[src/rtl/demux_sched_pkg.sv]
`default_nettype none
// ============================================================================
// Module      : demux_sched_pkg
// Description : Shared types and constants for the demux burst scheduler.
// Revision    : 1.0 - initial release
// ============================================================================
package demux_sched_pkg;

    localparam int NUM_SINKS = 4;
    localparam int SEL_W     = 2;

    typedef enum logic [1:0] {
        IDLE = 2'd0,
        ARB  = 2'd1,
        XFER = 2'd2
    } state_t;

endpackage
`default_nettype wire

[src/rtl/rr_pick4.sv]
`default_nettype none
// ============================================================================
// Module      : rr_pick4
// Description : Round-robin picker; first eligible sink after 'last', wrapping.
// Revision    : 1.0 - initial release
// ============================================================================
module rr_pick4
    import demux_sched_pkg::*;
(
    input  logic [NUM_SINKS-1:0] elig,
    input  logic [SEL_W-1:0]     last,
    output logic [SEL_W-1:0]     grant,
    output logic                 found
);

    logic [SEL_W-1:0] w_idx;

    // Offset 4 wraps back onto 'last' itself, so it is considered last.
    always_comb begin
        grant = '0;
        found = 1'b0;
        w_idx = '0;
        for (int i = 1; i <= NUM_SINKS; i++) begin
            w_idx = last + SEL_W'(i);
            if (!found && elig[w_idx]) begin
                grant = w_idx;
                found = 1'b1;
            end
        end
    end

endmodule
`default_nettype wire

[src/rtl/demux_sched.sv]
`default_nettype none
// ============================================================================
// Module      : demux_sched
// Description : Round-robin burst scheduler driving a 1-to-4 demux tree.
// Revision    : 1.0 - initial release
// ============================================================================
module demux_sched
    import demux_sched_pkg::*;
#(
    parameter int DW    = 8,
    parameter int BURST = 4,
    parameter int CW    = 4
) (
    input  logic                 CLK,
    input  logic                 RSTN,
    input  logic [DW-1:0]        IN_DATA,
    input  logic                 IN_VALID,
    output logic                 IN_READY,
    input  logic [NUM_SINKS-1:0] SINK_MASK,
    input  logic [NUM_SINKS-1:0] SINK_READY,
    output logic [SEL_W-1:0]     SEL,
    output logic                 EN,
    output logic [DW-1:0]        OUT_DATA,
    output logic [NUM_SINKS-1:0] OUT_VALID,
    output logic                 BUSY
);

    localparam logic [CW-1:0] c_last_cnt = CW'(BURST - 1);
    localparam logic [CW-1:0] c_one      = CW'(1);

    state_t               r_state;
    logic [SEL_W-1:0]     r_sel;
    logic [SEL_W-1:0]     r_last;
    logic [CW-1:0]        r_cnt;
    logic                 r_en;

    logic [NUM_SINKS-1:0] w_elig;
    logic [SEL_W-1:0]     w_grant;
    logic                 w_found;
    logic                 w_in_xfer;
    logic                 w_sel_mask;
    logic                 w_sel_ready;
    logic                 w_transfer;

    assign w_elig      = SINK_MASK & SINK_READY;
    assign w_in_xfer   = RSTN && (r_state == XFER);
    assign w_sel_mask  = SINK_MASK[r_sel];
    assign w_sel_ready = SINK_READY[r_sel];
    assign w_transfer  = IN_VALID && IN_READY;

    rr_pick4 u_pick (
        .elig  (w_elig),
        .last  (r_last),
        .grant (w_grant),
        .found (w_found)
    );

    // Handshake outputs are gated by RSTN so nothing leaks during reset.
    assign IN_READY = w_in_xfer && w_sel_mask && w_sel_ready;
    assign BUSY     = RSTN && (r_state != IDLE);
    assign OUT_DATA = IN_DATA;
    assign SEL      = r_sel;
    assign EN       = r_en;

    always_comb begin
        OUT_VALID = '0;
        if (w_in_xfer && IN_VALID && w_sel_mask) begin
            OUT_VALID[r_sel] = 1'b1;
        end
    end

    always_ff @(posedge CLK) begin
        if (!RSTN) begin
            r_state <= IDLE;
            r_sel   <= '0;
            r_last  <= 2'd3;
            r_cnt   <= '0;
            r_en    <= 1'b0;
        end else begin
            case (r_state)
                IDLE: begin
                    if (IN_VALID) begin
                        r_state <= ARB;
                    end
                end
                ARB: begin
                    // Losing the source wins over a pending grant.
                    if (!IN_VALID) begin
                        r_state <= IDLE;
                    end else if (w_found) begin
                        r_sel   <= w_grant;
                        r_last  <= w_grant;
                        r_cnt   <= '0;
                        r_en    <= 1'b1;
                        r_state <= XFER;
                    end
                end
                XFER: begin
                    if (!w_sel_mask) begin
                        r_state <= ARB;
                        r_en    <= 1'b0;
                        r_cnt   <= '0;
                    end else if (w_transfer) begin
                        if (r_cnt == c_last_cnt) begin
                            r_state <= ARB;
                            r_en    <= 1'b0;
                            r_cnt   <= '0;
                        end else begin
                            r_cnt <= r_cnt + c_one;
                        end
                    end
                end
                default: begin
                    r_state <= IDLE;
                    r_en    <= 1'b0;
                end
            endcase
        end
    end

endmodule
`default_nettype wire

[config.mk]
export PLATFORM = asap7
export DESIGN_NAME = demux_sched
export DESIGN_NICKNAME = d
export VERILOG_FILES = /design/src/rtl/demux_sched_pkg.sv /design/src/rtl/rr_pick4.sv /design/src/rtl/demux_sched.sv
export SDC_FILE = /design/constraint.sdc
export NUM_CORES = 1
export LEC_CHECK = 0
export ABC_CLOCK_PERIOD_IN_PS = 330
export BUFFER_PORTS_ARGS = -buffer_cell BUFx4_ASAP7_75t_R
export CORE_MARGIN = 2
export CORE_UTILIZATION = 50
export CORNER = TC
export CTS_BUF_LIST = BUFx4_ASAP7_75t_R BUFx8_ASAP7_75t_R
export DETAILED_ROUTE_END_ITERATION = 12
export PLACE_DENSITY = 0.85
export SYNTH_ARGS = -nofsm -noshare
export SYNTH_HDL_FRONTEND = slang
export SYNTH_SLANG_ARGS = --single-unit
[constraint.sdc]
# times in ps, capacitances in fF
create_clock -name CLK -period 330 [get_ports CLK]
set_input_delay 33 -clock CLK [delete_from_list [all_inputs] [get_ports CLK]]
set_output_delay 33 -clock CLK [all_outputs]
set_load 0.5 [all_outputs]
==> flow_metrics.env, run 1 <==
export IMPL_path_class="flip-flop to primary output"
export IMPL_p_comb_share_pct=25.5
export IMPL_grt_max_degree=14
export IMPL_synth_most_common_cell="DFFHQNx1"
export IMPL_top_usage_layer="M2"
export IMPL_power_leakage_nw=16.3
export IMPL_place_congestion=0.529
export IMPL_grtUsageTotal_pct=4.46
export IMPL_drtIter0Drc=30
export IMPL_post_route_util_pct=64.9
export IMPL_cts_hold_buf=0
export IMPL_antenna_cells=0
export IMPL_layout_nets=155
export IMPL_syn_area_um2=13.7
export IMPL_clkPwrFrac_pct=33.1
export IMPL_wl_per_cell_um=1.72
export IMPL_ant_nets=0
export IMPL_cts_buffers_inserted=3
export IMPL_synthTopCellsByArea="DFFHQNx1, AND2x2, NAND2x1"
export IMPL_p_int_mw=0.0774
export IMPL_critPathMaxFanout=8
export IMPL_grt_pass1_wl_um=499
export IMPL_cellPowerDensity_mw_per_mm2=6460
export IMPL_syn_inst=122
export IMPL_cap_violations=0
export IMPL_m4_usage_pct=3.00
export IMPL_async_flop_share_pct=0
export IMPL_switching_share_pct=26.8
export IMPL_whs_ps=19.8
export IMPL_cts_tree="built"
export IMPL_use_m2_pct=8.57
export IMPL_p_seq_share_pct=41.4
export IMPL_status="complete, no violations"
export IMPL_slew_viol_final=0
export IMPL_layout_min_cycle_time_ps=321
export IMPL_synth_top_cell_by_area="DFFHQNx1"
export IMPL_max_vdd_ir_drop_uv=3690
export IMPL_yosys_warnings=1
export IMPL_finalCritPeriodShare_pct=97.4
export IMPL_finalClockSkew_ps=2.09
export IMPL_rsz0062_at_grt="no"
export IMPL_avgSynthCellArea_um2=0.112
export IMPL_min_delay_start="RSTN"
export IMPL_cts_sinks=11
export IMPL_grt_pass1_vias=1024
export IMPL_synth_seq_cells=11
export IMPL_slowest_stage="DFFHQNx2"
export IMPL_ys_seq_area_share_pct=23.4
export IMPL_yosysTopAreaCellShare_pct=23.4
export IMPL_root_buffer="BUFx4"
export IMPL_dieArea_um2=85.3
export IMPL_worstMarginPinSlew_ps=58.2
export IMPL_hp_class="primary input to flip-flop"
export IMPL_vias=1110
export IMPL_cp_arrival_ps=288
export IMPL_p_sw_mw=0.0283
export IMPL_cp_start_kind="flip-flop"
export IMPL_r2r_start="SEL[0]"
export IMPL_finalHoldViolations=0
export IMPL_cts_clk_slew_worst_paths_ps=16
export IMPL_synth_fp_nets=141
export IMPL_clock_latency_ps=48
export IMPL_hold_path_end="r_state[0]"
export IMPL_cp_depth=6
export IMPL_rrSetupSlack_ps=61
export IMPL_reg2regPathDepth=6
export IMPL_area_growth_pct=19.2
export IMPL_synth_ff_type="DFFHQNx1"
export IMPL_grt_util_m3_pct=8.16
export IMPL_fmax_mhz=3110
export IMPL_setup_violations=0
export IMPL_via_per_inst=6.49
export IMPL_crit_path_max_incr_delay_ps=78
export IMPL_hold_depth=2
export IMPL_clock_path_buffers=2
export IMPL_cts_max_level=1
export IMPL_drc=0
export IMPL_die_x_um=9.24
export IMPL_grt_overflow=0
export IMPL_core_rowCount=18
export IMPL_worstPathRequired_ps=297
export IMPL_coreArea_um2=25.2
export IMPL_firstDrtPassIters=4
export IMPL_die_y_um=9.24
export IMPL_ys_types=33
export IMPL_worstReg2RegEnd="r_cnt[2]"
export IMPL_cp_num_buf_inv=1
export IMPL_io_buffers=19
export IMPL_dp_cells=167
export IMPL_tns_ps=0
export IMPL_path_cells="AND2x2, AO21x2, AO22x2, AND2x2, AND2x2, BUFx4"
export IMPL_critPathCaptureType="primary output"
export IMPL_start_util_pct=54.5
export IMPL_critPathMostFrequentCell="AND2x2"
export IMPL_ios=36
export IMPL_slew_headroom_pct=81.8
export IMPL_fin_cells=171
export IMPL_synthTopCellsByCount="DFFHQNx1, AND2x2, NAND2x1, NOR2x1"
export IMPL_post_dp_hpwl_um=238
export IMPL_crit_family="flip-flops"
export IMPL_drt_wl_total_um=294
export IMPL_layout_drive_gt1_share_pct=48.9
[timing repair]
item,4_1_cts,5_1_grt
setup endpoints to repair,1,1
setup buffers,0,0
resized for setup,2,2
[worst max path at each step]
stage,start,endpoint,slack (ps)
after floorplan,SEL[1],r_cnt[2],79
after global placement,SEL[0],IN_READY,55
after detailed placement,SEL[0],IN_READY,52
after CTS,SEL[1],IN_READY,2
after global routing,SEL[1],IN_READY,0.4
final,SEL[0],IN_READY,9
[routing by layer]
metal  vias up  part of all wire [%]  routed length [um]
M7           -                     0                   0
M6           0                     0                   0
M5           4                   4.1                  12
M4          22                    16                  47
M3          75                    46                 135
M2         561                    33                  98
M1         448                     -                   -
[registers in the layout, summed over array words and instances (netlist names)]
| name | cells |
|---|---|
| r_cnt | 4 |
| SEL | 2 |
| r_last | 2 |
| r_state | 2 |
| EN | 1 |
[worst register-to-register path: stages (launching register included)]
cell and delay (ps):
DFFHQNx2 78, AND2x2 32, AO21x2 30, AOI22x1 20
OA211x2 38, AND5x1 43, AO21x2 18
[power groups by stage]
stage / clock, mW / sequential [mW] / combinational (mW)
final: 0.0350 / 0.0438 / 0.0269
after detailed placement: 0 / 0.0449 / 0.0267
after global placement: 0 / 0.0449 / 0.0264
after global routing: 0.0368 / 0.0438 / 0.0282
after CTS: 0.0353 / 0.0437 / 0.0269
after floorplan: 0 / 0.0445 / 0.0214
[cells in the final DEF, fill, tap and decap left out]
cell type and instances:
AND2x2 10, BUFx4 23, AND3x1 7, NOR2x1 10, NAND3x1 2, AO21x2 3
INVx1 7, DFFHQNx2 2, AO221x1 1, DFFHQNx1 9, OA211x2 3, AND4x2 3
OR2x4 1, AND3x2 2, NAND2x1 10, AO21x1 8, OR3x1 3, AO22x2 2
AND4x1 5, AOI22x1 1, AND5x1 1, OAI21x1 1, OA21x2 8, INVx4 1
OR4x1 1, AND2x4 1, XOR2x2 2, AO32x1 3, INVx3 2, XNOR2x2 1
INVx2 2
[cell families after synthesis]
group,synth area share (%)
buffers and inverters,10.6
XOR/XNOR,3.51
AND/OR/NAND/NOR,39.1
flip-flops,23.4
AO/OA/AOI/OAI,23.4
[final cells by class]
class | instances | area [um^2]
multi-input combinational | 89 | 9.07
tap | 36 | 1.05
fill | 144 | 8.84
timing repair buffer | 19 | 1.94
inverter | 12 | 0.656
clock buffer | 4 | 0.408
sequential | 11 | 3.24
[per-stage QoR]
step                power (mW)  instance area, um^2  worst slack (ps)
CTS                      0.106                 16.3              1.58
global route             0.109                 16.4             0.413
floorplan               0.0659                 13.7              78.7
detailed placement      0.0716                 15.9              51.5
finish                   0.106                 16.4              8.55
global placement        0.0713                 15.9              54.9
No activity file was read; power rests on OpenSTA's default activity.
==> inputs of run 2 (changes only) <==
PLACE_DENSITY = 0.86   (was 0.85)
SYNTH_HIERARCHICAL = 1   (was default)
SYNTH_MINIMUM_KEEP_SIZE = 0   (was default)
==> run 2 against run 1 <==
Against the previous run:
- combinational power is 12% lower
- largest power group unchanged
- largest cell class unchanged
- critical path type unchanged
- sequential power hardly changed
- critical endpoint is now OUT_VALID[1]
- count of clock-buffer cells in the layout is 1 lower
- worst setup slack better by 1.9 ps
==> flow_metrics.env, run 2 <==
export IMPL_multiInputGateArea_um2=8.35
export IMPL_cts_clk_slew_worst_paths_ps=18
export IMPL_die_y_um=9.18
export IMPL_post_route_util_pct=63.9
export IMPL_layout_setup_ws_ps=10.4
export IMPL_async_flop_share_pct=0
export IMPL_syn_area_um2=13.4
export IMPL_final_cell_mix="BUFx4, INVx1, DFFHQNx1, AND2x2, AO21x1"
export IMPL_vias=1101
export IMPL_cts_max_level=1
export IMPL_core_rowCount=18
export IMPL_power_leakage_nw=14.4
export IMPL_cts_buffers_inserted=3
export IMPL_ant_nets=0
export IMPL_synthTopCellsByArea="DFFHQNx1, AND2x2, INVx1"
export IMPL_post_cts_setup_buffers=0
export IMPL_cts_hold_buf=0
export IMPL_tns_ps=0
export IMPL_fillers=130
export IMPL_layout_min_cycle_time_ps=320
export IMPL_ys_seq_area_share_pct=23.9
export IMPL_path_class="flip-flop to primary output"
export IMPL_io_buffers=19
export IMPL_finalPower_mw=0.0988
export IMPL_grt_pass1_wl_um=490
export IMPL_clock_latency_ps=49
export IMPL_finalClockSkew_ps=2.62
export IMPL_drc=0
export IMPL_final_common_cell="BUFx4"
export IMPL_switching_share_pct=28.6
export IMPL_whs_ps=12.3
export IMPL_largest_reg_flops=4
export IMPL_pre_cts_ws_ps=42.0
export IMPL_yosys_warnings=33
export IMPL_postPlaceCellArea_um2=15.5
export IMPL_cts_tree="built"
export IMPL_finalCritPeriodShare_pct=96.8
export IMPL_hold_path_end="r_last[1]"
export IMPL_status="complete, no violations"
export IMPL_dp_cells=164
export IMPL_synth_fp_nets=139
export IMPL_rsz0062_at_grt="no"
export IMPL_synth_most_common_cell="INVx1"
export IMPL_finalHoldViolations=0
export IMPL_start_util_pct=53.9
export IMPL_reg2regPathDepth=5
export IMPL_rrSetupSlack_ps=75
export IMPL_via_per_inst=6.55
export IMPL_p_int_mw=0.0706
export IMPL_ys_types=27
export IMPL_slew_viol_final=0
export IMPL_area_growth_pct=18.6
export IMPL_post_dp_hpwl_um=255
export IMPL_worstPathRequired_ps=297
export IMPL_ff_latch_area_um2=3.22
export IMPL_cp_arrival_ps=287
export IMPL_syn_inst=120
export IMPL_clock_path_buffers=2
export IMPL_p_sw_mw=0.0282
export IMPL_min_delay_start="RSTN"
export IMPL_r2r_start="SEL[0]"
export IMPL_finalInstanceArea_um2=15.9
export IMPL_dieArea_um2=84.3
export IMPL_cts_sinks=11
export IMPL_worstReg2RegEnd="r_cnt[3]"
export IMPL_synth_top_cell_by_area="DFFHQNx1"
export IMPL_place_congestion=0.557
export IMPL_synthTopCellsByCount="INVx1, DFFHQNx1, AND2x2, BUFx2, AO21x1"
export IMPL_cellPowerDensity_mw_per_mm2=6210
export IMPL_fmax_mhz=3130
export IMPL_drt_wl_total_um=301
export IMPL_ios=36
export IMPL_cap_violations=0
export IMPL_cp_start_kind="flip-flop"
export IMPL_hp_class="primary input to flip-flop"
export IMPL_largest_register="r_cnt"
export IMPL_avgSynthCellArea_um2=0.112
export IMPL_coreArea_um2=24.9
export IMPL_grt_overflow=0
export IMPL_wl_per_cell_um=1.79
export IMPL_layout_drive_gt1_share_pct=37.9
export IMPL_slew_headroom_pct=73.3
export IMPL_hold_depth=2
export IMPL_critPathMaxFanout=10
export IMPL_firstDrtPassIters=2
export IMPL_antenna_cells=0
export IMPL_p_seq_share_pct=44.1
export IMPL_die_x_um=9.18
export IMPL_layout_nets=152
export IMPL_worstMarginPinSlew_ps=85.3
export IMPL_clkPwrFrac_pct=31.8
export IMPL_grtUsageTotal_pct=4.32
export IMPL_grt_max_degree=17
export IMPL_max_vdd_ir_drop_uv=3880
export IMPL_fin_cells=168
export IMPL_ctsResizeCount=1
export IMPL_drtIter0Drc=39
export IMPL_setup_violations=0
export IMPL_p_comb_share_pct=24.1
export IMPL_yosysTopAreaCellShare_pct=23.9
export IMPL_synth_seq_cells=11
export IMPL_critPathCaptureType="primary output"
export IMPL_grt_pass1_vias=1068
export IMPL_root_buffer="BUFx4"
export IMPL_synth_ff_type="DFFHQNx1"
-- run 2: cell types whose count changed after synthesis, moves of 3 or more --
cell / before / now
NOR2x1: 10 / 5
INVx1: 8 / 19
OA21x2: 8 / 3
AO21x2: 3 / 0
AND4x2: 3 / 0
AND5x1: 1 / 6
-- run 2: final cells by class --
cell class	count	share of cell area (%)
Inverter	21	6.23
Tap cell	36	6.59
Multi-Input combinational cell	77	52.5
Clock inverter	1	0.366
Clock buffer	3	1.92
Timing Repair Buffer	19	12.2
Sequential cell	11	20.2
-- run 2: how the worst max path moves through the flow --
stage / endpoint / from / slack [ps]
final: OUT_VALID[1] / SEL[1] / 10
after global routing: OUT_VALID[1] / SEL[1] / 4
after CTS: OUT_VALID[1] / SEL[1] / 11
after detailed placement: r_last[1] / SINK_MASK[3] / 42
after global placement: r_last[1] / SINK_MASK[3] / 43
after floorplan: r_cnt[3] / SEL[0] / 87
-- run 2: routing by layer --
metal	GRT usage [%]	share of wire (%)	wire length (um)
M3	9.13	51	153
M6	0.0722	0	0
M4	2.64	10	30
M5	2.58	11	34
M2	6.65	28	83
M7	0	0	0
-- run 2: power by group through the flow --
stage                     logic [mW]  clock network (mW)  registers (mW)
final                         0.0238              0.0314          0.0436
after global routing          0.0248              0.0326          0.0437
after CTS                     0.0238              0.0319          0.0436
after detailed placement      0.0237                   0          0.0449
after global placement        0.0234                   0          0.0448
after floorplan               0.0193                   0          0.0442
-- run 2: kinds of logic (layout without fill, tap and decap cells) --
logic type	after synthesis	in the layout	share of synthesized area [%]
and+or+nand+nor	47	47	34.0
AOI/OAI and AO/OA	30	30	28.2
buffers and inverters	32	44	13.9
DFF	11	11	23.9
-- run 2: worst max-delay path: stages, from the launching register on --
cell      delay, ps
DFFHQNx2         84
INVx4            18
AO211x2          32
AND3x4           34
AND5x1           43
BUFx4            26
==> inputs of run 3 (changes only) <==
==> constraint.sdc (replaced) <==
# times in ps, capacitances in fF
create_clock -name CLK -period 330 [get_ports CLK]
set_input_delay 16.5 -clock CLK [delete_from_list [all_inputs] [get_ports CLK]]
set_output_delay 16.5 -clock CLK [all_outputs]
set_load 0.5 [all_outputs]
==> run 3 against run 2 <==
Against the previous run:
- fmax up 0.25%
- wire length rose by 4.0%
- core utilization rose by 0.41 points
- critical path depth is the same
- clock skew decreased by 1.0 ps
- combinational power about the same
- global-route usage is 0.30 points higher
- die area unchanged
- non-clock buffer count increased by 1
- sequential power about the same
- hold slack better by 0.27 ps
- worst setup slack improved by 0.81 ps
==> flow_metrics.env, run 3 (synthesis gave the netlist of run 2 again) <==
export IMPL_m4WireLength_um=35
export IMPL_finalCritPeriodShare_pct=96.6
export IMPL_hp_class="primary input to flip-flop"
export IMPL_layout_min_cycle_time_ps=319
export IMPL_clkPwrFrac_pct=34.0
export IMPL_largest_reg_flops=4
export IMPL_p_seq_share_pct=42.6
export IMPL_cellPowerDensity_mw_per_mm2=6400
export IMPL_wl_m3_um=154
export IMPL_antenna_cells=0
export IMPL_cts_sinks=11
export IMPL_setup_violations=0
export IMPL_dieArea_um2=84.3
export IMPL_worstPathRequired_ps=314
export IMPL_finalHoldViolations=0
export IMPL_pre_cts_ws_ps=59.0
export IMPL_post_cts_setup_buffers=0
export IMPL_grtUsageTotal_pct=4.62
export IMPL_cts_max_level=1
export IMPL_final_cell_mix="BUFx4, INVx1, DFFHQNx1, AND2x2, AO21x1"
export IMPL_finalPower_mw=0.103
export IMPL_grt_max_degree=17
export IMPL_grt_overflow=0
export IMPL_largest_register="r_cnt"
export IMPL_layout_nets=153
export IMPL_clock_latency_ps=48
export IMPL_post_route_util_pct=64.3
export IMPL_critPathMaxFanout=10
export IMPL_wl_per_cell_um=1.85
export IMPL_cts_clk_slew_worst_paths_ps=15
export IMPL_switching_share_pct=26.6
export IMPL_slew_headroom_pct=70.1
export IMPL_p_sw_mw=0.0273
export IMPL_place_congestion=0.510
export IMPL_rsz0062_at_grt="no"
export IMPL_firstDrtPassIters=3
export IMPL_drtIter0Drc=44
export IMPL_area_growth_pct=19.3
export IMPL_grt_pass1_vias=1098
export IMPL_layout_setup_ws_ps=11.2
export IMPL_coreArea_um2=24.9
export IMPL_via_per_inst=6.67
export IMPL_cp_arrival_ps=302
export IMPL_drt_wl_total_um=313
export IMPL_grt_pass1_wl_um=516
export IMPL_final_common_cell="BUFx4"
export IMPL_die_x_um=9.18
export IMPL_power_leakage_nw=14.5
export IMPL_drc=0
export IMPL_cap_violations=0
export IMPL_path_class="flip-flop to primary output"
export IMPL_io_buffers=19
export IMPL_p_comb_share_pct=23.4
export IMPL_root_buffer="BUFx4"
export IMPL_max_vdd_ir_drop_uv=3590
export IMPL_core_rowCount=18
export IMPL_post_dp_hpwl_um=259
export IMPL_cts_tree="built"
export IMPL_slew_viol_final=0
export IMPL_ant_nets=0
export IMPL_fmax_mhz=3140
export IMPL_vias=1128
export IMPL_finalClockSkew_ps=1.61
export IMPL_start_util_pct=53.9
export IMPL_wl_m2_um=89
export IMPL_p_int_mw=0.0753
export IMPL_tns_ps=0
export IMPL_ios=36
export IMPL_clock_path_buffers=2
export IMPL_layout_drive_gt1_share_pct=37.6
export IMPL_cp_start_kind="flip-flop"
export IMPL_worstMarginPinSlew_ps=95.7
export IMPL_critPathCaptureType="primary output"
export IMPL_cts_buffers_inserted=3
export IMPL_status="complete, no violations"
export IMPL_die_y_um=9.18
-- run 3: final timing paths --
| check | start | end | slack [ps] | depth (start not counted) |
|---|---|---|---|---|
| max | SEL[1] | OUT_VALID[1] | 11 | 5 |
| min | RSTN | r_last[1] | 13 | 3 |
| max reg2reg | SEL[1] | r_cnt[3] | 62 | 5 |
| min reg2reg | r_last[1] | r_last[1] | 67 | 2 |
-- run 3: repair_timing --
| item | 4_1_cts | 5_1_grt |
|---|---|---|
| endpoints found under the hold margin | 2 | 0 |
| gates resized for setup | 0 | 0 |
| hold buffers | 1 | 0 |
-- run 3: through the flow --
step,hold WS [ps],instance area (um^2),instances
floorplan,27.9,13.4,120
global placement,33.0,15.5,164
detailed placement,33.0,15.5,164
CTS,11.5,16.0,169
global route,12.4,16.0,169
finish,12.5,16.0,169
-- run 3: final cells by class --
| class | instances | area (um^2) |
|---|---|---|
| inverters | 21 | 0.991 |
| fillers | 142 | 8.91 |
| clock buffers | 4 | 0.408 |
| well taps | 36 | 1.05 |
| multi-input cells | 77 | 8.35 |
| repair buffers | 20 | 2.01 |
| flip-flops and latches | 11 | 3.21 |
-- run 3: layer usage --
metal | vias to the layer above | part of all wire (%) | track usage (%)
M1 | 442 | - | -
M2 | 579 | 28 | 7.83
M3 | 56 | 49 | 9.03
M4 | 49 | 11 | 2.97
M5 | 2 | 11 | 2.77
M6 | 0 | 0 | 0.0722
M7 | - | 0 | 0
-- run 3: critical path, cell delays in order (launching register included) --
cell and delay [ps]:
DFFHQNx1 91, AND2x2 33, AO211x2 26, AND3x4 35, AND5x1 43, BUFx4 26
-- run 3: power by group through the flow --
stage / logic [mW] / clock network, mW / registers (mW)
global route: 0.0252 / 0.0368 / 0.0438
CTS: 0.0240 / 0.0351 / 0.0437
detailed placement: 0.0237 / 0 / 0.0450
finish: 0.0240 / 0.0349 / 0.0437
global placement: 0.0234 / 0 / 0.0450
floorplan: 0.0193 / 0 / 0.0442
